[src/rtl/uart_pkg.sv]
// Shared types and constants for the UART echo path.
// Latency: n/a (declarations only).
// Backpressure: n/a.
package uart_pkg;

    // Echo controller FSM encoding.
    typedef enum logic [1:0] {
        IDLE = 2'd0,
        ACK  = 2'd1,
        BUSY = 2'd2,
        GAP  = 2'd3
    } state_t;

    localparam logic [7:0] CR = 8'h0D;
    localparam logic [7:0] LF = 8'h0A;

    // One bit time at 9600 baud from a 50 MHz clock.
    localparam int BPS      = 5208;
    localparam int BPS_HALF = BPS / 2;

endpackage

[src/rtl/uart_sync_fifo.sv]
// Byte FIFO with first-word-fall-through head and occupancy count.
// Latency: push visible in cnt/dout the cycle after; pop frees the head the cycle after.
// Backpressure: push while full is ignored unless a pop happens in the same cycle.
module uart_sync_fifo #(
    parameter int DEPTH = 16,
    parameter int AW    = 4
) (
    input  logic          clk,
    input  logic          rst_n,
    input  logic          push,
    input  logic          pop,
    input  logic [7:0]    din,
    output logic [7:0]    dout,
    output logic [AW:0]   cnt,
    output logic          full,
    output logic          empty
);

    logic [7:0]    mem [DEPTH];
    logic [AW-1:0] wr_ptr;
    logic [AW-1:0] rd_ptr;
    logic          do_push;
    logic          do_pop;

    assign full    = (cnt == (AW+1)'(DEPTH));
    assign empty   = (cnt == '0);
    assign do_pop  = pop && !empty;
    assign do_push = push && (!full || do_pop);
    assign dout    = mem[rd_ptr];

    // Storage array; contents need no reset since cnt gates every read.
    always_ff @(posedge clk) begin
        if (do_push) begin
            mem[wr_ptr] <= din;
        end
    end

    // Pointers wrap naturally at DEPTH because DEPTH is 2**AW.
    always_ff @(posedge clk or negedge rst_n) begin
        if (!rst_n) begin
            wr_ptr <= '0;
            rd_ptr <= '0;
            cnt    <= '0;
        end else begin
            if (do_push) wr_ptr <= wr_ptr + 1'b1;
            if (do_pop)  rd_ptr <= rd_ptr + 1'b1;
            case ({do_push, do_pop})
                2'b10:   cnt <= cnt + 1'b1;
                2'b01:   cnt <= cnt - 1'b1;
                default: cnt <= cnt;
            endcase
        end
    end

endmodule

[src/rtl/uart_echo_ctrl.sv]
// Buffers received bytes and feeds them one at a time to the UART transmitter.
// Latency: rx_vld at t -> fifo_cnt=1 at t+1 -> tx_start at t+2 -> fifo_cnt=0 at t+3.
// Backpressure: waits on tx_busy; bytes arriving to a full FIFO with no pop are dropped (ovf).
module uart_echo_ctrl
    import uart_pkg::*;
#(
    parameter int DEPTH   = 16,
    parameter int AW      = 4,
    parameter int GAP_CYC = BPS,
    parameter int ACK_TO  = 16,
    parameter bit CRLF_EN = 1'b1
) (
    input  logic          clk,
    input  logic          rst_n,
    input  logic [7:0]    rx_data,
    input  logic          rx_vld,
    input  logic          tx_busy,
    output logic [7:0]    tx_data,
    output logic          tx_start,
    output logic [AW:0]   fifo_cnt,
    output logic          ovf,
    output logic          ack_err,
    input  logic          clr
);

    state_t      state_q, state_d;
    logic [31:0] tmr_q, tmr_d;
    logic [7:0]  data_d;
    logic        start_d;
    logic        pop_q, pop_d;
    logic        lf_pend_q, lf_pend_d;
    logic        ack_set;
    logic        ovf_set;
    logic        fifo_push;
    logic [7:0]  fifo_dout;
    logic        fifo_full;
    logic        fifo_empty;

    // The head is copied into tx_data when the start is issued, but the
    // entry is released one cycle later, alongside the start pulse.
    assign fifo_push = rx_vld && (!fifo_full || pop_q);
    assign ovf_set   = rx_vld && fifo_full && !pop_q;

    uart_sync_fifo #(
        .DEPTH (DEPTH),
        .AW    (AW)
    ) u_fifo (
        .clk   (clk),
        .rst_n (rst_n),
        .push  (fifo_push),
        .pop   (pop_q),
        .din   (rx_data),
        .dout  (fifo_dout),
        .cnt   (fifo_cnt),
        .full  (fifo_full),
        .empty (fifo_empty)
    );

    // Next-state, shared timer and start/data scheduling.
    always_comb begin
        state_d   = state_q;
        tmr_d     = tmr_q;
        data_d    = tx_data;
        start_d   = 1'b0;
        pop_d     = 1'b0;
        lf_pend_d = lf_pend_q;
        ack_set   = 1'b0;
        case (state_q)
            IDLE: begin
                if (!fifo_empty && !tx_busy) begin
                    data_d    = fifo_dout;
                    start_d   = 1'b1;
                    pop_d     = 1'b1;
                    lf_pend_d = CRLF_EN && (fifo_dout == CR);
                    tmr_d     = '0;
                    state_d   = ACK;
                end
            end
            ACK: begin
                if (tx_busy) begin
                    state_d = BUSY;
                end else if (tmr_q == 32'(ACK_TO - 1)) begin
                    // Transmitter never answered: the byte is lost, and so is its LF.
                    ack_set   = 1'b1;
                    lf_pend_d = 1'b0;
                    tmr_d     = '0;
                    state_d   = GAP;
                end else begin
                    tmr_d = tmr_q + 32'd1;
                end
            end
            BUSY: begin
                if (!tx_busy) begin
                    tmr_d   = '0;
                    state_d = GAP;
                end
            end
            GAP: begin
                if (tmr_q != 32'(GAP_CYC - 1)) begin
                    tmr_d = tmr_q + 32'd1;
                end else if (!tx_busy) begin
                    tmr_d = '0;
                    if (lf_pend_q) begin
                        data_d    = LF;
                        start_d   = 1'b1;
                        lf_pend_d = 1'b0;
                        state_d   = ACK;
                    end else begin
                        state_d = IDLE;
                    end
                end
            end
            default: state_d = IDLE;
        endcase
    end

    // State, registered outputs and sticky flags (a set beats a clear).
    always_ff @(posedge clk or negedge rst_n) begin
        if (!rst_n) begin
            state_q   <= IDLE;
            tmr_q     <= '0;
            tx_data   <= '0;
            tx_start  <= 1'b0;
            pop_q     <= 1'b0;
            lf_pend_q <= 1'b0;
            ovf       <= 1'b0;
            ack_err   <= 1'b0;
        end else begin
            state_q   <= state_d;
            tmr_q     <= tmr_d;
            tx_data   <= data_d;
            tx_start  <= start_d;
            pop_q     <= pop_d;
            lf_pend_q <= lf_pend_d;
            ovf       <= ovf_set | (ovf & ~clr);
            ack_err   <= ack_set | (ack_err & ~clr);
        end
    end

endmodule

[config.mk]
export PLATFORM = asap7
export DESIGN_NAME = uart_echo_ctrl
export DESIGN_NICKNAME = d
export VERILOG_FILES = /design/src/rtl/uart_pkg.sv /design/src/rtl/uart_sync_fifo.sv /design/src/rtl/uart_echo_ctrl.sv
export SDC_FILE = /design/constraint.sdc
export NUM_CORES = 1
export LEC_CHECK = 0
export BUFFER_PORTS_ARGS = -buffer_cell BUFx2_ASAP7_75t_R
export CORE_MARGIN = 1.2
export CORE_UTILIZATION = 65
export CORNER = TC
export CTS_BUF_LIST = BUFx8_ASAP7_75t_R
export CTS_CLUSTER_SIZE = 30
export DETAILED_ROUTE_END_ITERATION = 12
export GPL_TIMING_DRIVEN = 0
export PLACE_DENSITY_LB_ADDON = 0.2
export SETUP_SLACK_MARGIN = 40.0
export SYNTH_ARGS = -nofsm -noshare
export SYNTH_HDL_FRONTEND = slang
export SYNTH_SLANG_ARGS = --single-unit
[constraint.sdc]
# times in ps, capacitances in fF
create_clock -name clk -period 600 [get_ports clk]
set_input_delay 120 -clock clk [delete_from_list [all_inputs] [get_ports clk]]
set_output_delay 120 -clock clk [all_outputs]
set_load 10 [all_outputs]
==> results of run 1 <==
flip-flops by register name, indices dropped and copies added, names as in the netlist:
name and flops:
u_fifo.mem 128, tmr_q 32, tx_data 8, u_fifo.cnt 5, u_fifo.rd_ptr 4, u_fifo.wr_ptr 4, state_q 2, ack_err 1
lf_pend_q 1, ovf 1, pop_q 1, tx_start 1
metal layers:
layer  up-vias  part of all wire (%)  track usage [%]
M3         713                    47             24.9
M4          51                    15             4.34
M1        3700                     -                -
M6           0                     0                0
M7           -                     0                0
M5           2                   1.8             1.95
M2        5501                    36             30.9
final timing paths:
| check | from | to | slack [ps] | depth (start not counted) |
|---|---|---|---|---|
| max | tmr_q[0] | tmr_q[24] | 200 | 7 |
| min | tx_data[1] | tx_data[1] | 57 | 1 |
| max reg2reg | tmr_q[0] | tmr_q[24] | 200 | 7 |
| min reg2reg | tx_data[1] | tx_data[1] | 57 | 1 |
| max in group asynchronous | rst_n | tx_data[0] | 434 | 1 |
| min in group asynchronous | rst_n | u_fifo.cnt[1] | 94 | 1 |
cell type report:
class	count	area share, %
inverter	93	2.64
tie	60	1.70
tap	106	2.00
sequential	188	38.9
buffer	78	3.75
multi-input combinational	693	45.4
clock buffer	17	1.93
clock inverter	15	2.30
timing repair buffer	28	1.32
placed cells by master, fill, tap and decap left out, types with 4 or more instances in the layout:
cell,n
AND2x2,30
AND3x1,4
AND4x1,12
AND5x1,6
AO21x1,48
AO22x1,8
AO31x2,4
AO32x1,9
AOI211x1,4
AOI21x1,11
AOI22x1,4
BUFx2,103
BUFx8,17
CKINVDCx6p67,4
DFFASRHQNx1,60
DFFHQNx1,128
INVx1,94
NAND2x1,198
NOR2x1,18
OA211x2,41
OA21x2,153
OAI21x1,24
OR2x2,35
OR3x1,33
OR4x1,11
OR5x1,4
TIEHIx1,60
XNOR2x2,10
worst max-delay path, delay by kind of cell (launching register included):
kind            cells  cell delay, ps
compound gates      2              38
simple gates        4             226
flops               1              84
buf+inv             1              32
metrics by stage:
stage          setup slack, ps  cells  util [%]  hold slack [ps]
6_report                   200   1278      73.7             57.0
5_1_grt                    194   1278      73.7             59.0
4_1_cts                    203   1278      73.7             57.4
3_5_place_dp               205   1246      70.6             58.1
3_3_place_gp               206   1246      70.6             56.7
2_1_floorplan              229   1112         -             54.8
power breakdown:
part,total (mW),internal (mW),switching (mW)
clock,0.274,0.115,0.159
sequential,0.718,0.600,0.119
combinational,0.831,0.415,0.415
logic make-up (layout without fill, tap and decap cells):
| family | after synthesis | in the layout | synth area share [%] |
|---|---|---|---|
| AND/OR/NAND/NOR | 356 | 356 | 22.9 |
| AO/OA/AOI/OAI | 324 | 324 | 25.6 |
| other | 1 | 60 | 0.0312 |
| adder cells (fa/ha/maj) | 2 | 2 | 0.291 |
| flip-flops | 188 | 188 | 42.9 |
| XOR/XNOR | 11 | 11 | 1.26 |
| buffers and inverters | 171 | 231 | 7.04 |
synth_stat cells (all sizes together), types with 4 or more instances:
cell type	n	share of area, %
NOR2	18	1.1
AND2	30	1.9
DFFHQN	128	27
BUF	78	4.1
OR4	12	0.88
DFFASRHQN	60	16
OA21	153	11
OAI21	24	2.0
NAND2	198	12
AO21	49	3.1
AO32	9	0.75
AO22	8	0.75
OR3	34	2.1
INV	93	2.9
OA211	41	3.4
AOI22	4	0.42
XNOR2	10	1.1
OR2	35	2.2
AND4	12	0.87
AOI211	4	0.50
AO31	4	0.67
OR5	4	0.33
AND3	4	0.25
AOI21	11	0.92
AND5	6	0.50
==> results.tsv, run 1 <==
stage	metric	value	unit
sta	drv_slew	0	
layout	syn2layout_area_growth	10.2	%
global_routing	grt_pass1_vias	8930	
synth	ys_warn_count	1	
layout	fin_area	154	um2
clock_network	clock_sinks	188	
sta	worst_clock_skew	7.09	ps
flow_run	maxCapViolCount	0	
layout	multi_input_area	70.1	um2
sta	worstMarginPinSlew	280	ps
sta	fin_crit_sh	66.6	%
worst_setup_path	cp_slowest_cell	DFFASRHQNx1	
clock_network	postCtsSetupRepairBufs	0	
synth	ys_ff_latch	188	
placement	place_area	148	um2
power_and_ir_drop	p_leak	124	nW
floorplan	initial_core_util	66.9	%
synth	synth_flop_cell	DFFHQNx1	
power_and_ir_drop	finalPower	1.82	mW
detailed_routing	wl_m3	1400	um
synth	synth-seq-area-share	42.9	%
power_and_ir_drop	peakVddDrop	4.19	mV
clock_network	insertion_delay	69	ps
layout	num_antenna_cells	0	
layout	nets	1174	
global_routing	grt_pass1_wl	4640	um
clock_network	cts_max_level	4	
worst_setup_path	max_stage_delay	84	ps
power_and_ir_drop	powerDensity	11800	mW/mm2
synth	synth_cell_types	42	
worst_setup_path	cp.arrival	449	ps
placement	io_buffers	28	
floorplan	num_rows	53	
detailed_routing	drc	0	
sta	setup_violations	0	
worst_setup_path	path_class	reg2reg	
global_routing	grt_max_degree	61	
worst_setup_path	cp-start-kind	flop	
detailed_routing	drt-total-wl	2960	um
detailed_routing	firstDrtPassIters	4	
clock_network	clk_pin_slew	20	ps
floorplan	die_h	17.1	um
detailed_routing	post_drt_wl_per_cell	2.32	um
placement	hpwl	2120	um
sta	finalCriticalPeriod	400	ps
floorplan	dieArea	292	um2
placement	place_congestion	0.635	
synth	synthArstFlopShare	31.9	%
detailed_routing	drt_iter0_drc	268	
worst_setup_path	worstSetupEndpointType	flop	
hold_path	holdCritPathClass	reg2reg	
worst_setup_path	cp_max_fo	10	
sta	tns	0	ps
worst_setup_path	required	649	ps
clock_network	cts_resized	0	
floorplan	coreArea	209	um2
detailed_routing	num_vias	9967	
detailed_routing	wl_m2	1070	um
global_routing	grt_usage	12.7	%
synth	syn_area	140	um2
synth	avgSynthCellArea	0.133	um2
layout	drive_gt1_share	36.3	%
clock_network	cts_tree	done	
detailed_routing	vias_per_cell	7.80	
sta	slew_headroom	12.4	%
sta	fmax	2500	MHz
clock_network	cts_hold_buf	0	
clock_network	cts_buffer_depth	2	
global_routing	grt-ovfl-total	0	
synth	syn_inst	1053	
layout	fill_cells	1077	
sta	grt_setup_unrepaired	no	
floorplan	die_x	17.1	um
detailed_routing	ant_nets	0	
worst_setup_path	path_cells	OR3x2 -> OR4x2 -> OR5x1 -> BUFx6f -> OR4x1 -> OAI21x1 -> OA21x2	
outcome	outcome	finished, final reports clean	
sta	hold_violations	0	
clock_network	numCtsBuffers	17	
detailed_routing	wl_m4	443	um
clock_network	root_buffer	BUFx8	
floorplan	pin_count	29	
layout	seq_area	60.1	um2
Note: power is estimated with default switching activity, not from simulation.
==> run 2: changes to the inputs <==
--- a/config.mk
+++ b/config.mk
@@ -7,7 +7,7 @@
 export LEC_CHECK = 0
 export BUFFER_PORTS_ARGS = -buffer_cell BUFx2_ASAP7_75t_R
 export CORE_MARGIN = 1.2
-export CORE_UTILIZATION = 65
+export CORE_UTILIZATION = 58
 export CORNER = TC
 export CTS_BUF_LIST = BUFx8_ASAP7_75t_R
 export CTS_CLUSTER_SIZE = 30
==> constraint.sdc (replaced) <==
# times in ps, capacitances in fF
create_clock -name clk -period 360 [get_ports clk]
set_input_delay 72 -clock clk [delete_from_list [all_inputs] [get_ports clk]]
set_output_delay 72 -clock clk [all_outputs]
set_load 10 [all_outputs]
==> run 2 against run 1 <==
  * Via count is 3.8% higher
  * Sequential power is 66% higher
  * Global-route usage shrank 0.69 points
  * Critical endpoint is now tmr_q[27]
  * Largest power group unchanged
==> results.tsv, run 2 (synthesis results as in run 1) <==
stage	metric	value	unit	change
layout	top_register	u_fifo.mem		
sta	fin_crit_sh	98.4	%	+32 points
worst_setup_path	cp-start-kind	flop		
detailed_routing	wl_m3	1530	um	+9.4%
detailed_routing	drt-total-wl	3230	um	+9.1%
flow_run	maxCapViolCount	0		unchanged
detailed_routing	vias_per_cell	7.67		-1.6%
worst_setup_path	critical_path.startpoint	tmr_q[10]		
layout	fin_area	165	um2	+6.8%
floorplan	coreArea	234	um2	+12%
layout	layout.cells.non_filler	1348		+5.5%
floorplan	pin_count	29		unchanged
floorplan	dieArea	322	um2	+10%
placement	io_buffers	28		unchanged
floorplan	die_x	17.9	um	+5.0%
sta	drv_slew	0		unchanged
sta	hold_violations	0		unchanged
global_routing	grt_pass1_vias	9036		+1.2%
clock_network	cts_tree	done		
sta	grt_setup_unrepaired	yes		
worst_setup_path	cp.arrival	401	ps	-48 ps
layout	final_common_cell	NAND2x1		
placement	dp_worst_setup_slack	-22.2	ps	-228 ps
detailed_routing	drt_iter0_drc	234		-13%
sta	slew_headroom	77.5	%	+65 points
worst_setup_path	reg2reg_from	tmr_q[10]		
clock_network	cts_buffer_depth	2		unchanged
global_routing	grt_max_degree	61		unchanged
power_and_ir_drop	finalPower	3.23	mW	+77%
detailed_routing	wl_m4	504	um	+14%
detailed_routing	num_vias	10345		+3.8%
clock_network	insertion_delay	69	ps	about the same
global_routing	grt_pass1_wl	4850	um	+4.6%
global_routing	grt_usage	12.0	%	-0.69 points
layout	syn2layout_area_growth	17.6	%	
outcome	outcome	finished, final reports clean		
sta	finalCriticalPeriod	354	ps	-45.2 ps
clock_network	numCtsBuffers	17		unchanged
placement	place_area	148	um2	+0.37%
layout	fill_cells	1192		+11%
power_and_ir_drop	powerDensity	19600	mW/mm2	+66%
detailed_routing	firstDrtPassIters	4		unchanged
clock_network	root_buffer	BUFx8		
layout	layout_common_cells	NAND2x1, OA21x2, DFFHQNx1, INVx1, BUFx3		
worst_setup_path	path_class	reg2reg		
floorplan	die_h	17.9	um	+5.0%
floorplan	num_rows	56		+5.7%
layout	num_antenna_cells	0		unchanged
worst_setup_path	cp_max_fo	5		-5
worst_setup_path	worstSetupEndpointType	flop		
placement	hpwl	2160	um	+1.6%
global_routing	grt-ovfl-total	0		unchanged
clock_network	cts_max_level	4		unchanged
layout	drive_gt1_share	41.4	%	+5.1 points
sta	worstMarginPinSlew	72.1	ps	-208 ps
worst_setup_path	reg2reg_setup_slack	6	ps	-195 ps
power_and_ir_drop	peakVddDrop	7.77	mV	+85%
detailed_routing	post_drt_wl_per_cell	2.40	um	+3.4%
sta	worst_clock_skew	7.25	ps	+0.169 ps
layout	postLayoutCoreUtil	70.5	%	-3.1 points
clock_network	clk_pin_slew	23	ps	+3 ps
placement	dp_cells	1252		+0.48%
worst_setup_path	required	407	ps	-242 ps
hold_path	holdCritPathClass	in2async		
sta	setup_violations	0		unchanged
sta	fmax	2820	MHz	+13%
sta	worst_slack	5.64	ps	-195 ps
placement	place_congestion	0.610		-3.9%
layout	reg_top3	u_fifo.mem (128), tmr_q (32), tx_data (8)		
floorplan	initial_core_util	60.0	%	-6.9 points
clock_network	clock_sinks	188		unchanged
detailed_routing	drc	0		unchanged
detailed_routing	ant_nets	0		unchanged
layout	nets	1238		+5.5%
detailed_routing	wl_m2	1160	um	+8.7%
power_and_ir_drop	p_leak	146	nW	+18%
layout	largest_register_ffs	128		unchanged
run 2: cell types whose count changed in the layout (fill, tap and decap cells not counted), sizes merged:
cell     delta
BUF        +64
CKINVDC     -3
INV         +3
run 2: final cells by class:
cell class	instances	area (um2)	share of cell area (%)
sequential	188	60.1	36.5
tap	112	3.27	1.98
timing repair buffer	92	8.92	5.42
tie	60	2.62	1.59
multi-input combinational	693	71.0	43.1
inverter	93	4.21	2.56
buffer	78	8.75	5.31
clock inverter	15	2.87	1.74
clock buffer	17	2.97	1.81
run 2: timing repair:
| item | 4_1_cts | 5_1_grt |
|---|---|---|
| setup endpoints to repair | 167 | 80 |
| gates resized for setup | 120 | 27 |
| endpoints found under the hold margin | 0 | 9 |
| gates cloned | 5 | 3 |
| pin swaps | 33 | 28 |
| hold buffers | 0 | 1 |
| setup buffers | 35 | 18 |
run 2: critical path: stages (launching register included):
cell and delay [ps]:
DFFASRHQNx1 59, BUFx3 27, OR2x2 26, OR5x1 43
OR5x2 72, OR3x1 46, OR4x1 44, AOI22x1 16
run 2: worst paths after layout:
path	cells after the start	end
setup / recovery	7	tmr_q[27]
hold / removal	2	u_fifo.cnt[0]
setup reg to reg	7	tmr_q[27]
hold reg to reg	1	tx_data[1]
max in group asynchronous	4	tx_data[0]
min in group clk	2	u_fifo.mem[5][1]
run 2: routing by layer:
metal | GRT usage, % | share of wire [%]
M3 | 23.0 | 47
M4 | 4.38 | 16
M5 | 1.78 | 1.0
M2 | 29.8 | 36
M6 | 0 | 0.12
M7 | 0 | 0
run 2: report_power, final:
group	switching [mW]	total [mW]	internal (mW)
registers	0.193	1.19	0.999
clock network	0.259	0.448	0.189
logic	0.755	1.59	0.831
run 2: per-stage QoR:
| step | hold slack (ps) | TNS, ps |
|---|---|---|
| 3_5_place_dp | 57.1 | -145 |
| 3_3_place_gp | 56.8 | -133 |
| 2_1_floorplan | 50.8 | 0 |
| 5_1_grt | 14.7 | 0 |
| 4_1_cts | 37.2 | 0 |
| 6_report | 15.8 | 0 |
==> run 3: changes to the inputs <==
--- a/config.mk
+++ b/config.mk
@@ -14,6 +14,7 @@
 export DETAILED_ROUTE_END_ITERATION = 12
 export GPL_TIMING_DRIVEN = 0
 export PLACE_DENSITY_LB_ADDON = 0.2
+export RECOVER_POWER = 100
 export SETUP_SLACK_MARGIN = 40.0
 export SYNTH_ARGS = -nofsm -noshare
 export SYNTH_HDL_FRONTEND = slang
==> run 3 against run 2 <==
  * Combinational power fell by 3%
  * Setup slack improved by 0.36 ps
  * Highest routed layer unchanged
  * Total power down 1.3%
  * Clock-buffer cell count stayed put
  * Wire length down 0.28%
  * Clock power about the same
  * Worst hold slack worse by 1.6 ps
  * Cell count stayed put
  * Sequential cell count unchanged
  * Sequential power is essentially flat
  * Core utilization shrank 1.3 points
  * Register-to-register slack hardly changed
==> results.tsv, run 3 (synthesis results as in run 1) <==
stage	metric	value	unit	change
outcome	outcome	finished, final reports clean		
power_and_ir_drop	powerDensity	19700	mW/mm2	+0.51%
layout	drive_gt1_share	40.7	%	-0.73 points
floorplan	pin_count	29		unchanged
global_routing	grt_usage	12.0	%	unchanged
layout	layout.cells.non_filler	1348		unchanged
sta	fin_crit_sh	98.3	%	-0.10 points
global_routing	grt_pass1_vias	9036		unchanged
power_and_ir_drop	power_switching	1.19	mW	-0.96%
global_routing	grt_max_degree	61		unchanged
sta	setup_violations	0		unchanged
layout	num_antenna_cells	0		unchanged
sta	worstMarginPinSlew	129	ps	+56.9 ps
floorplan	dieArea	322	um2	unchanged
layout	syn2layout_area_growth	15.5	%	
detailed_routing	wl_m3	1530	um	about the same
power_and_ir_drop	finalPower	3.18	mW	-1.3%
power_and_ir_drop	internal_power	1.99	mW	-1.5%
floorplan	coreArea	234	um2	unchanged
sta	finalCriticalPeriod	354	ps	-0.363 ps
detailed_routing	drt-total-wl	3220	um	-0.28%
sta	slew_headroom	59.7	%	-18 points
clock_network	clk_pin_slew	23	ps	about the same
flow_run	maxCapViolCount	0		unchanged
layout	top_register	u_fifo.mem		
worst_setup_path	cp_max_fo	5		unchanged
layout	reg_top3	u_fifo.mem (128), tmr_q (32), tx_data (8)		
detailed_routing	wl_m2	1160	um	-0.26%
floorplan	die_x	17.9	um	unchanged
detailed_routing	drt_iter0_drc	234		unchanged
clock_network	cts_max_level	4		unchanged
placement	hpwl	2160	um	unchanged
detailed_routing	vias_per_cell	7.61		-0.90%
detailed_routing	wl_m4	497	um	-1.4%
detailed_routing	drc	0		unchanged
detailed_routing	firstDrtPassIters	4		unchanged
worst_setup_path	r2r_cells	7		unchanged
layout	largest_register_ffs	128		unchanged
layout	postLayoutCoreUtil	69.3	%	-1.3 points
sta	whs	14.2	ps	-1.64 ps
power_and_ir_drop	pwr-share-clk	14.1	%	+0.2 points
layout	layout_common_cells	NAND2x1, OA21x2, DFFHQNx1, BUFx2, INVx1		
layout	fin_area	162	um2	-1.8%
worst_setup_path	reg2reg_setup_slack	6	ps	about the same
floorplan	num_rows	56		unchanged
sta	worst_clock_skew	6.58	ps	-0.672 ps
clock_network	insertion_delay	69	ps	about the same
power_and_ir_drop	comb_power_share	48.6	%	-0.6 points
worst_setup_path	r2r_end	tmr_q[27]		
worst_setup_path	worstSetupEndpointType	flop		
power_and_ir_drop	p_sw_share	37.5	%	+0.13 points
worst_setup_path	cp-start-kind	flop		
placement	place_congestion	0.610		unchanged
sta	fmax	2820	MHz	+0.10%
global_routing	grt_pass1_wl	4850	um	unchanged
layout	nets	1238		unchanged
clock_network	clock_sinks	188		unchanged
floorplan	initial_core_util	60.0	%	unchanged
power_and_ir_drop	peakVddDrop	7.73	mV	-0.49%
sta	grt_setup_unrepaired	yes		
sta	drv_slew	0		unchanged
placement	dp_cells	1252		unchanged
power_and_ir_drop	pwr-share-seq	37.4	%	+0.4 points
worst_setup_path	cp.arrival	401	ps	about the same
placement	io_buffers	28		unchanged
detailed_routing	post_drt_wl_per_cell	2.39	um	-0.28%
worst_setup_path	path_class	reg2reg		
detailed_routing	num_vias	10252		-0.90%
clock_network	numCtsBuffers	17		unchanged
placement	place_area	148	um2	unchanged
clock_network	cts_tree	done		
clock_network	cts_buffer_depth	2		unchanged
clock_network	root_buffer	BUFx8		
worst_setup_path	required	407	ps	about the same
hold_path	holdCritPathClass	in2async		
floorplan	die_h	17.9	um	unchanged
layout	final_common_cell	NAND2x1		
sta	hold_violations	0		unchanged
power_and_ir_drop	p_leak	137	nW	-6.1%
worst_setup_path	reg2reg_from	tmr_q[10]		
global_routing	grt-ovfl-total	0		unchanged
detailed_routing	ant_nets	0		unchanged
-- run 3: cell count changes in the layout (fill, tap and decap cells not counted), moves of 2 or more --
cell / before / now
BUFx2: 58 / 111
BUFx3: 62 / 35
BUFx6f: 36 / 12
AO22x1: 4 / 7
AO22x2: 4 / 1
BUFx16f: 2 / 0
BUFx4: 0 / 2
BUFx4f: 7 / 5
INVx1: 87 / 89
INVx2: 4 / 2
-- run 3: worst max-delay path: stages, from the launching register on --
cell and delay (ps):
DFFASRHQNx1 59, BUFx3 27, OR2x2 26, OR5x1 43, OR5x2 72, OR3x1 46
OR4x1 44, AOI22x1 16
-- run 3: how the worst max path moves through the flow --
| stage | startpoint | to | slack, ps | depth (start not counted) |
|---|---|---|---|---|
| 3_3_place_gp | tmr_q[0] | tmr_q[24] | -21 | 7 |
| 4_1_cts | tmr_q[0] | tmr_q[24] | 6 | 7 |
| 3_5_place_dp | tmr_q[0] | tmr_q[27] | -22 | 6 |
| 5_1_grt | tmr_q[0] | tmr_q[22] | 4 | 9 |
| 2_1_floorplan | tmr_q[0] | tmr_q[24] | 1 | 7 |
| 6_report | tmr_q[10] | tmr_q[27] | 6 | 7 |
-- run 3: per-stage QoR --
| stage | worst slack [ps] | TNS [ps] |
|---|---|---|
| after floorplan | 1.20 | 0 |
| after global placement | -20.9 | -133 |
| after detailed placement | -22.2 | -145 |
| after CTS | 5.57 | 0 |
| after global routing | 4.08 | 0 |
| final | 6.00 | 0 |
-- run 3: area by class of cell --
class	instances	area, um2
fill	1242	71.8
multi-input combinational	693	70.7
sequential	188	60.1
timing repair buffer	92	7.87
buffer	78	7.13
inverter	93	4.18
tap	112	3.27
clock buffer	17	2.97
clock inverter	15	2.87
tie	60	2.62
-- run 3: metal layers --
layer | vias to the layer above | global-route usage (%) | part of all wire (%)
M6 | 0 | 0 | 0.16
M1 | 3826 | - | -
M7 | - | 0 | 0
M3 | 751 | 23.0 | 47
M4 | 43 | 4.38 | 15
M2 | 5628 | 29.8 | 36
M5 | 4 | 1.78 | 0.99
-- run 3: power by group through the flow --
| stage | Clock, mW | Combinational [mW] | Sequential (mW) |
|---|---|---|---|
| finish | 0.447 | 1.55 | 1.19 |
| global route | 0.465 | 1.60 | 1.21 |
| CTS | 0.448 | 1.52 | 1.19 |
| detailed placement | 0 | 1.38 | 1.22 |
| global placement | 0 | 1.37 | 1.22 |
| floorplan | 0 | 1.19 | 1.20 |
-- run 3: timing repair --
action,4_1_cts,5_1_grt
pin swaps,33,28
setup endpoints to repair,167,80
hold endpoints to repair,0,9
resized for setup,120,27
hold buffers,0,1
cloned,5,3
setup buffers,35,18
